--- src/rtl/fios_3a_pkg.sv ---
// Shared types and sizing helpers for the FIOS 3A DSP result collector.
package fios_3a_pkg;

  localparam int unsigned WORD_WIDTH = 17;
  localparam int unsigned P_WIDTH    = 34;

  typedef enum logic [1:0] {
    StIdle,
    StCollect,
    StDone
  } state_e;

  function automatic int unsigned result_width(int unsigned num_words);
    return (num_words + 1) * WORD_WIDTH;
  endfunction

endpackage

--- src/rtl/fios_3a_valid_delay.sv ---
// {valid, last} shift register matching the DSP48 issue-to-P latency.
module fios_3a_valid_delay #(
  parameter int unsigned DSP_REG_LEVEL = 3
) (
  input  logic clock_i,
  input  logic reset_i,
  input  logic valid_i,
  input  logic last_i,
  output logic valid_o,
  output logic last_o
);

  logic [DSP_REG_LEVEL-1:0] valid_q;
  logic [DSP_REG_LEVEL-1:0] last_q;

  always_ff @(posedge clock_i or posedge reset_i) begin
    if (reset_i) begin
      valid_q <= '0;
      last_q  <= '0;
    end else begin
      valid_q[0] <= valid_i;
      // last only means something alongside an issue
      last_q[0]  <= valid_i & last_i;
      for (int i = 1; i < DSP_REG_LEVEL; i++) begin
        valid_q[i] <= valid_q[i-1];
        last_q[i]  <= last_q[i-1];
      end
    end
  end

  assign valid_o = valid_q[DSP_REG_LEVEL-1];
  assign last_o  = last_q[DSP_REG_LEVEL-1];

endmodule

--- src/rtl/fios_3a_result_collector.sv ---
// Collects DSP48 P outputs into a parallel (NUM_WORDS+1)x17-bit result with done/ack handshake.
// Define RESULT_CARRY_CHAIN_EN to propagate the inter-word carry here rather than via the C port.
module fios_3a_result_collector
  import fios_3a_pkg::*;
#(
  parameter int unsigned NUM_WORDS     = 16,
  parameter int unsigned DSP_REG_LEVEL = 3
) (
  input  logic                               clock_i,
  input  logic                               reset_i,
  input  logic                               issue_i,
  input  logic                               last_i,
  input  logic [P_WIDTH-1:0]                 P_i,
  input  logic                               result_ack_i,
  output logic [WORD_WIDTH-1:0]              word_o,
  output logic                               word_valid_o,
  output logic [result_width(NUM_WORDS)-1:0] result_o,
  output logic                               done_o,
  output logic                               err_o
);

  localparam int unsigned     ResW    = result_width(NUM_WORDS);
  localparam int unsigned     CntW    = $clog2(NUM_WORDS + 1);
  localparam logic [CntW-1:0] CntFull = CntW'(NUM_WORDS);
  localparam logic [CntW-1:0] CntLast = CntW'(NUM_WORDS - 1);

  logic                  p_valid, p_last;
  state_e                state_q, state_d;
  logic [CntW-1:0]       cnt_q, cnt_d, cnt_base, last_idx;
  logic [ResW-1:0]       result_q, result_d;
  logic [WORD_WIDTH-1:0] word_q, word_d, lo_word, top_word;
  logic                  word_valid_q, word_valid_d;
  logic                  err_q, err_d;
  logic                  start, accept, full, take, top_ovf;

  fios_3a_valid_delay #(
    .DSP_REG_LEVEL(DSP_REG_LEVEL)
  ) u_valid_delay (
    .clock_i(clock_i),
    .reset_i(reset_i),
    .valid_i(issue_i),
    .last_i (last_i),
    .valid_o(p_valid),
    .last_o (p_last)
  );

  // cnt_q is the index of the next free word slot; CntFull means all data slots are used
  assign start    = p_valid && ((state_q == StIdle) || ((state_q == StDone) && result_ack_i));
  assign accept   = p_valid && (start || (state_q == StCollect));
  assign cnt_base = start ? '0 : cnt_q;
  assign full     = (cnt_base == CntFull);
  assign take     = accept && (!full || p_last);
  assign last_idx = full ? CntLast : cnt_base;

`ifdef RESULT_CARRY_CHAIN_EN
  logic [WORD_WIDTH:0] carry_q, carry_d, carry_base, sum;

  assign carry_base = start ? '0 : carry_q;
  assign sum        = {1'b0, P_i[WORD_WIDTH-1:0]} + carry_base;
  assign carry_d    = {1'b0, P_i[P_WIDTH-1:WORD_WIDTH]} + {{WORD_WIDTH{1'b0}}, sum[WORD_WIDTH]};
  assign lo_word    = sum[WORD_WIDTH-1:0];
  assign top_word   = carry_d[WORD_WIDTH-1:0];
  assign top_ovf    = carry_d[WORD_WIDTH];

  always_ff @(posedge clock_i or posedge reset_i) begin
    if (reset_i) begin
      carry_q <= '0;
    end else if (take) begin
      carry_q <= carry_d;
    end
  end
`else
  assign lo_word  = P_i[WORD_WIDTH-1:0];
  assign top_word = P_i[P_WIDTH-1:WORD_WIDTH];
  assign top_ovf  = 1'b0;
`endif

  always_comb begin
    state_d      = state_q;
    cnt_d        = cnt_q;
    result_d     = result_q;
    word_d       = word_q;
    word_valid_d = 1'b0;
    err_d        = err_q;

    if (start) begin
      result_d = '0;
    end
    if (p_valid && (state_q == StDone) && !result_ack_i) begin
      err_d = 1'b1;
    end
    if (!p_valid && (state_q == StDone) && result_ack_i) begin
      state_d = StIdle;
    end
    if (accept && !take) begin
      err_d = 1'b1;
    end

    if (take) begin
      word_d       = lo_word;
      word_valid_d = 1'b1;
      if (full) begin
        err_d = 1'b1;
      end else begin
        cnt_d = cnt_base + CntW'(1);
      end
      for (int unsigned k = 0; k <= NUM_WORDS; k++) begin
        if (!full && (k == 32'(cnt_base))) begin
          result_d[k*WORD_WIDTH +: WORD_WIDTH] = lo_word;
        end
        if (p_last && (k == 32'(last_idx) + 32'd1)) begin
          result_d[k*WORD_WIDTH +: WORD_WIDTH] = top_word;
        end
      end
      if (p_last) begin
        state_d = StDone;
        if (top_ovf) begin
          err_d = 1'b1;
        end
      end else begin
        state_d = StCollect;
      end
    end
  end

  always_ff @(posedge clock_i or posedge reset_i) begin
    if (reset_i) begin
      state_q      <= StIdle;
      cnt_q        <= '0;
      result_q     <= '0;
      word_q       <= '0;
      word_valid_q <= 1'b0;
      err_q        <= 1'b0;
    end else begin
      state_q      <= state_d;
      cnt_q        <= cnt_d;
      result_q     <= result_d;
      word_q       <= word_d;
      word_valid_q <= word_valid_d;
      err_q        <= err_d;
    end
  end

  assign word_o       = word_q;
  assign word_valid_o = word_valid_q;
  assign result_o     = result_q;
  assign done_o       = (state_q == StDone);
  assign err_o        = err_q;

endmodule

--- config.mk ---
export PLATFORM = asap7
export DESIGN_NAME = fios_3a_result_collector
export DESIGN_NICKNAME = d
export VERILOG_FILES = /design/src/rtl/fios_3a_pkg.sv /design/src/rtl/fios_3a_valid_delay.sv /design/src/rtl/fios_3a_result_collector.sv
export SDC_FILE = /design/constraint.sdc
export NUM_CORES = 1
export LEC_CHECK = 0
export ABC_AREA = 0
export BUFFER_PORTS_ARGS = -buffer_cell BUFx4_ASAP7_75t_R
export CORE_UTILIZATION = 40
export CORNER = BC
export CTS_CLUSTER_DIAMETER = 50
export DETAILED_ROUTE_END_ITERATION = 8
export HOLD_SLACK_MARGIN = 8.0
export SLEW_MARGIN = 20
export SYNTH_ARGS = -nofsm -noshare
export SYNTH_HDL_FRONTEND = slang
export SYNTH_SLANG_ARGS = --single-unit
export TNS_END_PERCENT = 1
--- constraint.sdc ---
# times in ps, capacitances in fF
create_clock -name clock_i -period 1053 [get_ports clock_i]
set_clock_uncertainty 15 [all_clocks]
set_input_delay 105.3 -clock clock_i [delete_from_list [all_inputs] [get_ports clock_i]]
set_output_delay 105.3 -clock clock_i [all_outputs]
set_load 5 [all_outputs]
# --- Yosys cells after proc, flatten, opt, wreduce, memory -nomap -nowiden ---
# Cells that the tools add are included.
word_totals:
  rom_bits: 0
  wordCells: 148
  regBits: 321
  ram_bits: 0
  input_bits: 39
  latchBits: 0
  out_inout_bits: 309
  n_memories: 0
classes:
  n_mux: 46
  add_sub_neg: 2
  magnitude_cmp: 0
  eq_ne: 35
  n_div: 0
  n_shift: 0
  bitwise_logic: 2
  n_mul: 0
  reduce_logical: 55
ops:
  columns: ["cell", "n"]
  rows:
  - ["$mux 17", 34]
  - ["$mux 289", 2]
  - ["$eq 4x32->1 const A", 8]
  - ["$eq 3x32->1 const A", 4]
  - ["$eq 2x32->1 const A", 2]
  - ["$logic_and 1x1->1", 43]
  - ["$eq 4x5->1 const A", 8]
  - ["$eq 1x32->1 const A", 1]
  - ["$logic_not 32->1", 1]
  - ["$eq 3x5->1 const A", 4]
  - ["$eq 2x5->1 const A", 2]
  - ["$mux 5", 2]
  - ["$add 5x1->6 const B", 1]
  - ["$eq 5x6->1 const A", 1]
  - ["$mux 2", 3]
  - ["$add 5x1->5 const B", 1]
  - ["$eq 1x5->1 const A", 1]
  - ["$eq 5x5->1 const A", 1]
  - ["$eq 5x5->1 const B", 1]
  - ["$logic_not 5->1", 1]
  - ["$mux 1", 5]
  - ["$logic_not 1->1", 4]
  - ["$logic_or 1x1->1", 3]
  - ["$eq 2x1->1 const B", 1]
  - ["other kinds (6)", 6]

# --- Logic depth before layout (Yosys ltp) ---
# Gate-level depths: netlist (run 1).
logic_depth:
  ltp_word: 14
  ltp_mapped: 10
  ltp_nobuf: 6

# --- Modules after synthesis ---
# A second synthesis (run 1) with hierarchy kept.
unflattened:
  hier_cells: 1810
  hier_area_um2: 263.169
by_module_without_submodules:
  columns: ["mod", "seq_area_each_um2", "cells_each", "instances", "area_per_inst_um2"]
  rows:
  - ["fios_3a_result_collector", 119.410, 1795, 1, 260.399]
  - ["fios_3a_valid_delay", 2.274, 15, 1, 2.770]

# --- Worst setup path before layout (run 1) ---
# OpenSTA, ideal clock, no wires.
synth_path:
  kind: "input -> register"
  startpoint: "input result_ack_i"
  endpoint: "register result_q[33] (netlist: result_o[33])"
  stages: 8
  n_path_buf: 3
  setup_ps: 14.7
  path_slack_ps: 766.6
  arrival_time_ps: 256.7
  required_time_ps: 1023.3
  cell_sequence: "NOR2x1 > OR3x2 > BUFx6f > BUFx12f > AOI22x1 > AND3x4 > BUFx6f > OA22x2"
synth_between:
  elab_chain_cells: 11
  word_cells_on_any_way: 20
  classes_between: "add/sub: 1; eq/ne: 3; mux: 6; reduce/logical: 10"
synth_rtl:
  columns: ["item", "line", "text"]
  rows:
  - ["start, declared", "fios_3a_result_collector.sv:14", "input logic result_ack_i,"]
  - ["$logic_and 1x1->1 *", "fios_3a_result_collector.sv:48", "assign start = p_valid && ((state_q == StIdle) || ((state_q == StDone) && result_ack_i));"]
  - ["$logic_or 1x1->1 *", "fios_3a_result_collector.sv:48", null]
  - ["$logic_and 1x1->1 *", "fios_3a_result_collector.sv:48", null]
  - ["$mux 5", "fios_3a_result_collector.sv:50", "assign cnt_base = start ? '0 : cnt_q;"]
  - ["$eq 5x5->1", "fios_3a_result_collector.sv:51", "assign full = (cnt_base == CntFull);"]
  - ["$mux 5", "fios_3a_result_collector.sv:53", "assign last_idx = full ? CntLast : cnt_base;"]
  - ["$add 5x1->6", "fios_3a_result_collector.sv:111", "if (p_last && (k == 32'(last_idx) + 32'd1)) begin"]
  - ["$eq 1x32->1", "fios_3a_result_collector.sv:111", null]
  - ["$logic_and 1x1->1", "fios_3a_result_collector.sv:111", null]
  - ["$mux 17", "fios_3a_result_collector.sv:111", null]
  - ["$mux 289 *", "fios_3a_result_collector.sv:99", "if (take) begin"]
  - ["net result_d[33]", "fios_3a_result_collector.sv:30", "logic [ResW-1:0] result_q, result_d;"]
  - ["end signal, assigned", "fios_3a_result_collector.sv:137", "result_q <= result_d;"]
  - ["end, declared", "fios_3a_result_collector.sv:30", null]
# The timed path passes the listed nets; every way through them passes the cells marked *.
# A chain may end at the register's enable or synchronous reset.

# --- Worst setup path in the final report (run 1) ---
layout_path:
  startpoint: "register state_q[0]"
  endpoint: "register result_q[99] (netlist: result_o[99])"
layout_between:
  elab_chain_cells: 12
  word_cells_on_any_way: 23
  classes_between: "add/sub: 1; eq/ne: 5; mux: 6; reduce/logical: 11"
layout_rtl:
  columns: ["item", "line", "text"]
  rows:
  - ["start, declared", "fios_3a_result_collector.sv:28", "state_e state_q, state_d;"]
  - ["start signal, assigned", "fios_3a_result_collector.sv:128", "state_q <= StIdle;"]
  - ["start signal, assigned", "fios_3a_result_collector.sv:135", "state_q <= state_d;"]
  - ["$eq 2x2->1", "fios_3a_result_collector.sv:48", null]
  - ["$logic_and 1x1->1", "fios_3a_result_collector.sv:48", null]
  - ["$logic_or 1x1->1", "fios_3a_result_collector.sv:48", null]
  - ["$logic_and 1x1->1", "fios_3a_result_collector.sv:48", null]
  - ["$mux 5", "fios_3a_result_collector.sv:50", null]
  - ["$eq 5x5->1", "fios_3a_result_collector.sv:51", null]
  - ["$mux 5", "fios_3a_result_collector.sv:53", null]
  - ["$add 5x1->6", "fios_3a_result_collector.sv:111", null]
  - ["$eq 3x32->1", "fios_3a_result_collector.sv:111", null]
  - ["$logic_and 1x1->1", "fios_3a_result_collector.sv:111", null]
  - ["$mux 17", "fios_3a_result_collector.sv:111", null]
  - ["$mux 289 *", "fios_3a_result_collector.sv:99", null]
  - ["net result_d[99]", "fios_3a_result_collector.sv:30", null]
# Marked as above.

==> summary.md, run 1 <==
| Metric | Value |
|---|---|
| Status | `finished clean` |
| DIE AREA | `~760 um2` |
| RSZ-0062 raised after global routing | `no` |
| Setup bufs post-CTS | `0` |
| Placed insts | `approximately 2500` |
| Area Overhead vs Synth | `20.21%` |
| Clock slew at reported path FFs | `roughly 14 ps` |
| Critical path's slowest cell | `NAND2x1` |
| Setup TNS | `0 ps` |
| Core ar. | `648.3 um2` |
| Starting Density | `between 40 and 50%` |
| Number of buffers added on ports | `roughly 350` |
| Hold crit path type | `flop to flop` |
| Slew Limit Fails | `0` |
| CP Max Fanout | `approximately 160` |
| 1st-pass router iterations | `4` |
| Sinks on Clock Net | `321` |
| Nets | `roughly 2400` |
| Iteration-0 DRC Markers | `763` |
| Final hold violation count | `0` |
| Hold-fix buffers, CTS | `0` |
| Top-area cell type share of the netlist area | `46.43%` |
| CTS buffer count | `19` |
| Critical path type | `flop to flop` |
| Top-count cell post-synth | `INVx1` |
| PwrDens | `approximately 6000 nW/um2` |
| Seq/Total Area, Yosys | `between 40% and 50%` |
| Chip height | `roughly 28 um` |
| Clock root buffer | `BUFx8` |
| Synth cell types | `39` |
| Synth area leaders | `DFFASRHQNx1 46%, OA22x2 11%, AO32x1 6.9%` |
| Minimum clock period | `approximately 480 ps` |
| Share of cells above drive strength 1 | `about 40%` |
| Clk buf depth | `3` |
| Worst EP required | `about 1100 ps` |
| Finished Layout Cells | `2588` |
| Period utilization | `45.26%` |
| # rows | `94` |
| H-Tree Depth | `1` |
| Top Ports | `around 350` |
| WL/cell | `between 3 and 4 um` |
| Synth Warn # | `1` |
| Post-route ant nets | `0` |
| Worst rel slew slack | `27.41%` |
| CTS tree | `done` |
| Cells resized by post-CTS repair | `0` |
| VDD IR-drop max | `around 0.0024 V` |
| Congestion Overflow GR | `0` |
| Synth async-reset ratio | `100.0%` |
| Avg Inst Size Synth | `roughly 0.14 um2` |
| Vias in the first global route | `around 18000` |
| CP Launch Type | `flop` |
| Cells after synthesis | `1810` |
| Synth Flop Type | `DFFASRHQNx1` |
| Final wirelength | `about 8.6 mm` |
| First-pass GRT wire length | `12.05 mm` |
| CP top delay family | `simple AND/OR/NAND/NOR gates` |
| Ant. Diodes | `0` |
| Critical-path cell list | `INVx4, OR3x4, BUFx6f, NAND2x1, OR3x1, OA21x2` |
| Largest net degree at the start of global routing | `156` |
| Drc violations | `0` |
| All-Layer GR Usage | `about an eighth` |
| Crit. End Element | `flop` |
| Max-Cap Viols | `0` |
| CP Buf/Inv Count | `2` |
| P_leak | `about 170 nW` |
| Die width | `27.60 um` |
| Post-synth top cells | `337 x INVx1, 321 x DFFASRHQNx1, 204 x OA22x2, 155 x AO32x1, 155 x OA21x2` |
| Slowest stage delay, CP | `98 ps` |
| Worst-skew pair later-pin latency | `about 71 ps` |
| Highest clock rate | `~2.1 GHz` |
| DR vias/cell | `8.267` |
| Final Setup Violations | `0` |
| Placer Congestion | `0.5990` |
| Worst slew pin tran | `~230 ps` |
| Via count | `21390` |
| #FFs+latches synth | `around 320` |
| Yosys top cell by area | `DFFASRHQNx1` |
| Final HPWL DP | `roughly 5.7 mm` |
| Synth Cell Area | `between 200 and 300 um2` |
| Critical Path AT | `~520 ps` |
## layout by cell type (no fill, tap or decap), drive strengths merged, types with 3 or more instances in the layout
cell type,synthesis,layout
AND3,12,12
OA21,155,155
AND2,154,154
AO22,18,18
DFFASRHQN,321,321
OR3,42,42
OA211,4,4
OR4,9,9
AO32,155,155
OAI21,21,21
AOI21,52,52
AOI22,35,35
INV,340,346
NOR2,21,21
TIEHI,1,321
BUF,172,387
AND4,7,7
AO21,26,26
NAND2,51,51
OA22,204,204
AO31,3,3
## per-stage QoR
stage / power, mW / setup slack [ps] / cell area [um2] / utilization [%] / hold slack, ps
2_1_floorplan: 1.284 / 318.9 / 276.1 / - / 15.83
3_3_place_gp: 1.533 / 551.3 / 305.2 / 47.08 / 16.16
3_5_place_dp: 1.537 / 544.5 / 305.2 / 47.08 / 16.12
4_1_cts: 1.889 / 599.2 / 312.8 / 48.25 / 10.51
5_1_grt: 1.945 / 567.6 / 315.0 / 48.60 / 12.09
6_report: 1.899 / 576.5 / 315.0 / 48.60 / 12.04
## final cells by class
cell class / count / area [um2]
multi-input combinational: 976 / 111.2
sequential: 321 / 121.7
tie: 321 / 14.04
clock inverter: 7 / 0.9185
timing repair buffer: 362 / 38.59
fill: 3355 / 333.2
tap: 236 / 6.882
clock buffer: 25 / 6.663
inverter: 340 / 15.02
## power by group
part           switching [mW]  total [mW]  internal, mW  leakage [nW]
Combinational           0.573        1.00         0.427           126
Sequential             0.0479       0.543         0.495          33.6
Clock                   0.174       0.356         0.182          7.11
## registers in the layout, indices dropped and copies added (netlist names)
signal / cells
u_valid_delay.valid_q: 3
word_valid_o: 1
cnt_q: 5
state_q: 2
word_o: 17
result_o: 289
u_valid_delay.last_q: 3
err_o: 1
## worst reg2reg max path, stage by stage (launching register included)
cell,delay (ps)
DFFASRHQNx1,70
INVx4,15
OR3x4,96
BUFx6f,71
NAND2x1,146
OR3x1,31
OA21x2,16
## kinds of logic (layout without fill, tap and decap cells)
logic type      count (synthesis)  count (layout)  synth area share (%)
other cells                     1             321               0.01669
buf+inv                       512             734                 11.13
compound gates                676             676                 31.92
flops                         321             321                 46.43
simple gates                  300             300                 10.50
## final timing paths
check	end	cells past startpoint	slack, ps	startpoint
worst min register to register	u_valid_delay.valid_q[2]	1	12	u_valid_delay.valid_q[1]
worst max register to register	result_o[99]	6	576	state_q[0]
worst max-delay path	result_o[99]	6	576	state_q[0]
worst min-delay path	u_valid_delay.valid_q[2]	1	12	u_valid_delay.valid_q[1]
max in group asynchronous	result_o[80]	6	775	reset_i
min in group asynchronous	result_o[229]	2	25	reset_i
## layer usage
metal | routed length [um] | up-vias | track usage [%] | part of all wire [%]
M7 | 0 | - | 0 | 0
M6 | 1 | 0 | 0 | 0.012
M5 | 323 | 4 | 2.773 | 3.8
M4 | 1112 | 289 | 4.756 | 13
M3 | 4053 | 1851 | 25.34 | 47
M2 | 3100 | 12240 | 30.82 | 36
M1 | - | 7014 | - | -
Power figures use the tool's default switching activity.
==> run 2: changes to the inputs <==
- clock period: 1053 -> 390 ps (I/O delays scaled with it)
==> summary.md, run 2 (synthesis gave the netlist of run 1 again) <==
| Metric | Value |
|---|---|
| M4 wire length | `1.187 mm (+6.7%)` |
| CTS buffer count | `19 (unchanged)` |
| Worst EP required | `436 ps (-655 ps)` |
| DIE AREA | `761.5 um2 (unchanged)` |
| Clock slew at reported path FFs | `14 ps (about the same)` |
| Critical-path cell list | `INVx4, OR3x4, AO31x2, INVx3, BUFx3, OAI21x1, AO32x1` |
| Top Ports | `348 (unchanged)` |
| Setup crit start | `state_q[0]` |
| PwrDens | `16190 nW/um2 (+170%)` |
| Slew Limit Fails | `0 (unchanged)` |
| Area Overhead vs Synth | `23.24%` |
| Critical path's slowest cell | `DFFASRHQNx1` |
| CP endpoint | `result_o[81]` |
| Multi-input gate area in the final layout | `111.2 um2 (unchanged)` |
| Max-Cap Viols | `0 (unchanged)` |
| Clock root buffer | `BUFx8` |
| Clk buf depth | `3 (unchanged)` |
| WP depth | `7 (+1)` |
| Vias in the first global route | `18540 (+3.0%)` |
| Final wirelength | `8.825 mm (+2.7%)` |
| Nets | `2500 (+5.0%)` |
| CP top delay family | `compound AO/OA/AOI/OAI gates` |
| Status | `finished clean` |
| P_leak | `172.0 nW (+3.0%)` |
| Register cell area after layout | `121.7 um2 (unchanged)` |
| Chip height | `27.60 um (unchanged)` |
| # fillers | `3405 (+1.5%)` |
| Period utilization | `86.51% (+41 points)` |
| Final HPWL DP | `5.828 mm (+1.9%)` |
| Finished Layout Cells | `2709 (+4.7%)` |
| Setup TNS | `0 ps (unchanged)` |
| Final total power | `5.229 mW (+180%)` |
| H-Tree Depth | `1 (unchanged)` |
| Share of cells above drive strength 1 | `42.86% (+2.9 points)` |
| Slowest stage delay, CP | `69 ps (-29 ps)` |
| Reg2reg path depth | `7 (+1)` |
| CP Launch Type | `flop` |
| VDD IR-drop max | `0.005026 V (+110%)` |
| First-pass GRT wire length | `12.34 mm (+2.4%)` |
| # rows | `94 (unchanged)` |
| Final hold violation count | `0 (unchanged)` |
| Largest net degree at the start of global routing | `104 (-33%)` |
| Starting Density | `40.43% (unchanged)` |
| Reg-to-Reg Start | `state_q[0]` |
| Worst slew pin tran | `219.7 ps (-12.61 ps)` |
| 1st-pass router iterations | `4 (unchanged)` |
| Ant. Diodes | `0 (unchanged)` |
| Placer Congestion | `0.6183 (+3.2%)` |
| Wire length on M2 | `3.161 mm (+2.0%)` |
| Pre-CTS setup slack | `62.84 ps (-481.7 ps)` |
| Sinks on Clock Net | `321 (unchanged)` |
| Worst rel slew slack | `31.34% (+3.9 points)` |
| CP Max Fanout | `30 (-81%)` |
| CP Buf/Inv Count | `3 (+1)` |
| RR Endpoint | `result_o[81]` |
| Core ar. | `648.3 um2 (unchanged)` |
| Post-route ant nets | `0 (unchanged)` |
| Crit. End Element | `flop` |
| All-Layer GR Usage | `13.30% (+0.36 points)` |
| M3 WL | `4.134 mm (+2.0%)` |
| Congestion Overflow GR | `0 (unchanged)` |
| Worst-skew pair later-pin latency | `69 ps (about the same)` |
| RSZ-0062 raised after global routing | `no` |
| Minimum clock period | `337.4 ps (-139.1 ps)` |
| WL/cell | `3.258 um (-1.9%)` |
| Hold crit path type | `input port to flop` |
| Iteration-0 DRC Markers | `864 (+13%)` |
| Commonest non-fill, non-tap cells in the layout | `347 x BUFx4, 336 x INVx1, 321 x DFFASRHQNx1, 321 x TIEHIx1, 204 x OA22x2` |
| Number of buffers added on ports | `347 (unchanged)` |
| CTS tree | `done` |
| Via count | `22160 (+3.6%)` |
| Final Util | `49.82% (+1.2 points)` |
| Highest clock rate | `2.964 GHz (+41%)` |
| Setup ws final | `52.60 ps (-523.9 ps)` |
| Placed insts | `2566 (+0.67%)` |
| Drc violations | `0 (unchanged)` |
| Critical path type | `flop to flop` |
| Most common cell after layout, fill and taps aside | `BUFx4` |
| Die width | `27.60 um (unchanged)` |
| DR vias/cell | `8.181 (-1.0%)` |
| Max reg flops | `289 (unchanged)` |
| Critical Path AT | `384 ps (-131 ps)` |
| R2R Setup Slk | `53 ps (-524 ps)` |
| Final Setup Violations | `0 (unchanged)` |
run 2: cell types whose count changed in the layout (fill, tap and decap cells not counted), sizes merged:
cell,delta
BUF,+123
CKINVDC,-1
INV,-1
run 2: worst min path at each step:
stage / start / endpoint / slack, ps / depth (start not counted)
floorplan: issue_i / u_valid_delay.valid_q[0] / 14 / 0
global route: P_i[11] / word_o[11] / 11 / 5
CTS: P_i[11] / word_o[11] / 10 / 5
finish: P_i[11] / word_o[11] / 13 / 5
global placement: u_valid_delay.last_q[1] / u_valid_delay.last_q[2] / 16 / 1
detailed placement: u_valid_delay.last_q[1] / u_valid_delay.last_q[2] / 16 / 1
run 2: power by group:
group / total, mW / internal (mW) / switching [mW]
sequential: 1.47 / 1.34 / 0.129
clock: 1.00 / 0.539 / 0.464
combinational: 2.76 / 1.19 / 1.57
run 2: tightest hold or removal path, delay by kind of cell:
kind            cells  cell delay (ps)
compound gates      1               12
simple gates        1                8
buf+inv             3               48
run 2: stage by stage:
| stage | area, um2 | hold slack, ps |
|---|---|---|
| 6_report | 323.0 | 12.59 |
| 4_1_cts | 322.6 | 9.840 |
| 2_1_floorplan | 276.1 | 14.03 |
| 3_5_place_dp | 306.9 | 16.06 |
| 3_3_place_gp | 306.9 | 15.88 |
| 5_1_grt | 323.0 | 10.87 |
run 2: layer usage:
layer,up-vias,global-route usage (%)
M2,12460,32.75
M1,7255,-
M6,0,0
M5,2,3.103
M4,297,3.842
M7,-,0
M3,2152,25.77
run 2: final cells by class:
type / instances / area share, %
inverter: 340 / 4.663
clock inverter: 5 / 0.1309
timing repair buffer: 482 / 14.33
clock buffer: 28 / 2.284
tap: 236 / 2.131
multi-input combinational: 976 / 34.44
sequential: 321 / 37.68
tie: 321 / 4.347
run 2: what timing repair did:
action,4_1_cts,5_1_grt
gates resized for setup,0,0
setup buffers,0,0
hold buffers,108,1
hold endpoints to repair,254,1
==> run 3: changes to the inputs <==
- CTS_BUF_LIST: default -> BUFx8_ASAP7_75t_R
- PLACE_DENSITY: default -> 0.74
==> summary.md, run 3 (synthesis gave the netlist of run 1 again) <==
| Metric | Value |
|---|---|
| All-Layer GR Usage | `13.32% (+0.017 points)` |
| Number of buffers added on ports | `347 (unchanged)` |
| Critical Path AT | `388 ps (+5 ps)` |
| Crit. End Element | `flop` |
| Highest clock rate | `2.823 GHz (-4.7%)` |
| Post-route ant nets | `0 (unchanged)` |
| Chip height | `27.60 um (unchanged)` |
| Setup bufs post-CTS | `0 (unchanged)` |
| Clk buf depth | `3 (unchanged)` |
| PwrDens | `16350 nW/um2 (+0.98%)` |
| Finished Layout Cells | `2733 (+0.89%)` |
| Sinks on Clock Net | `321 (unchanged)` |
| Most common cell after layout, fill and taps aside | `BUFx4` |
| Flop pwr share | `27.8% (-0.2 points)` |
| Switching Fraction | `40.98% (-0.39 points)` |
| Final total power | `5.304 mW (+1.4%)` |
| Via count | `22240 (+0.37%)` |
| Hold crit path type | `input port to flop` |
| Max-Cap Viols | `0 (unchanged)` |
| Final Setup Violations | `0 (unchanged)` |
| P_int | `3.130 mW (+2.1%)` |
| Final hold violation count | `0 (unchanged)` |
| Worst slew pin tran | `206.4 ps (-13.29 ps)` |
| Hold Slack | `12.00 ps (-0.5936 ps)` |
| First-pass GRT wire length | `12.33 mm (about the same)` |
| Ant. Diodes | `0 (unchanged)` |
| Largest net degree at the start of global routing | `144 (+38%)` |
| Placer Congestion | `0.6118 (-1.1%)` |
| Combinational Power Share | `52.0% (-0.8 points)` |
| RSZ-0062 raised after global routing | `no` |
| CP Launch Type | `flop` |
| Clock root buffer | `BUFx8` |
| Status | `finished clean` |
| CP Max Fanout | `52 (+73%)` |
| Placed insts | `2563 (-0.12%)` |
| Share of cells above drive strength 1 | `43.01% (+0.15 points)` |
| Die width | `27.60 um (unchanged)` |
| Worst EP required | `424 ps (-12 ps)` |
| Clock slew at reported path FFs | `11 ps (-3 ps)` |
| Iteration-0 DRC Markers | `748 (-13%)` |
| Critical path type | `flop to flop` |
| Placed instance area | `306.6 um2 (about the same)` |
| # fillers | `3105 (-8.8%)` |
| VDD IR-drop max | `0.005019 V (-0.16%)` |
| Clk pwr share | `20.2% (+1.0 points)` |
| Final HPWL DP | `5.796 mm (-0.54%)` |
| Slew Limit Fails | `0 (unchanged)` |
| WL/cell | `3.205 um (-1.6%)` |
| Worst-skew pair later-pin latency | `64 ps (-5 ps)` |
| Starting Density | `40.43% (unchanged)` |
| Worst rel slew slack | `35.50% (+4.2 points)` |
| Final wirelength | `8.758 mm (-0.76%)` |
| Area Overhead vs Synth | `23.79%` |
| Final Cell Area | `324.4 um2 (+0.45%)` |
| Period utilization | `90.83% (+4.3 points)` |
| R2R Setup Slk | `36 ps (-17 ps)` |
| Minimum clock period | `354.2 ps (+16.82 ps)` |
| CTS buffer count | `40 (+21)` |
| CTS tree | `done` |
| DIE AREA | `761.5 um2 (unchanged)` |
| Nets | `2510 (+0.40%)` |
| Setup TNS | `0 ps (unchanged)` |
| Max reg flops | `289 (unchanged)` |
| Net switching power | `2.173 mW (+0.47%)` |
| Top Ports | `348 (unchanged)` |
| P_leak | `172.5 nW (+0.24%)` |
| Drc violations | `0 (unchanged)` |
| Congestion Overflow GR | `0 (unchanged)` |
| Core ar. | `648.3 um2 (unchanged)` |
| # rows | `94 (unchanged)` |
| 1st-pass router iterations | `4 (unchanged)` |
| Vias in the first global route | `19180 (+3.4%)` |
| DR vias/cell | `8.139 (-0.51%)` |
| Commonest non-fill, non-tap cells in the layout | `347 x BUFx4, 346 x INVx1, 321 x DFFASRHQNx1, 321 x TIEHIx1, 204 x OA22x2` |
| H-Tree Depth | `2 (+1)` |
## run 3: changes by cell type in the layout (fill, tap and decap cells not counted), sizes merged
cell / delta
BUF: +12
INV: +12
## run 3: path summary, 6_finish.rpt
check                                              from                       to  cells after the start
worst max-delay path                         state_q[0]               word_o[11]                      7
worst min-delay path                            P_i[29]            result_o[284]                      3
worst max register to register               state_q[0]               word_o[11]                      7
worst min register to register  u_valid_delay.last_q[0]  u_valid_delay.last_q[1]                      1
max in group asynchronous                       reset_i            result_o[144]                      5
min in group asynchronous                       reset_i             result_o[87]                      4
## run 3: area by class of cell
type                            count  area, um2  share of cell area (%)
Sequential cell                   321      121.7                   37.51
Inverter                          340      15.06                   4.642
Tap cell                          236      6.882                   2.121
Clock inverter                     17     0.9185                  0.2831
Tie cell                          321      14.04                   4.328
Timing Repair Buffer              471      45.68                   14.08
Clock buffer                       51      8.923                   2.750
Multi-Input combinational cell    976      111.2                   34.29
## run 3: power groups by stage
stage	sequential [mW]	clock [mW]	combinational (mW)
2_1_floorplan	1.46	0	2.00
3_3_place_gp	1.49	0	2.65
3_5_place_dp	1.49	0	2.67
4_1_cts	1.47	1.07	2.73
5_1_grt	1.48	1.11	2.83
6_report	1.47	1.07	2.76
## run 3: critical path, stage by stage, from the launching register on
cell and delay (ps):
DFFASRHQNx1 68, AO21x2 49, NAND2x2 23, AO31x2 28
INVx3 26, BUFx6f 33, NAND2x1 25, OA21x2 19
## run 3: stage by stage
stage / utilization, % / worst slack [ps]
floorplan: - / 32.79
global placement: 47.30 / 82.90
detailed placement: 47.30 / 76.60
CTS: 49.95 / 72.84
global route: 50.04 / 51.40
finish: 50.04 / 35.78
## run 3: timing repair
item,in CTS,in global routing
resized for setup,0,0
hold endpoints to repair,191,0
hold buffers,100,0
## run 3: routing by layer
| metal | share of wire (%) | up-vias | track usage (%) | wire length [um] |
|---|---|---|---|---|
| M6 | 0.011 | 0 | 0 | 1 |
| M5 | 5.2 | 4 | 4.219 | 459 |
| M3 | 47 | 2455 | 25.73 | 4074 |
| M4 | 16 | 411 | 5.266 | 1428 |
| M1 | - | 7289 | - | - |
| M2 | 32 | 12090 | 30.50 | 2794 |
| M7 | 0 | - | 0 | 0 |
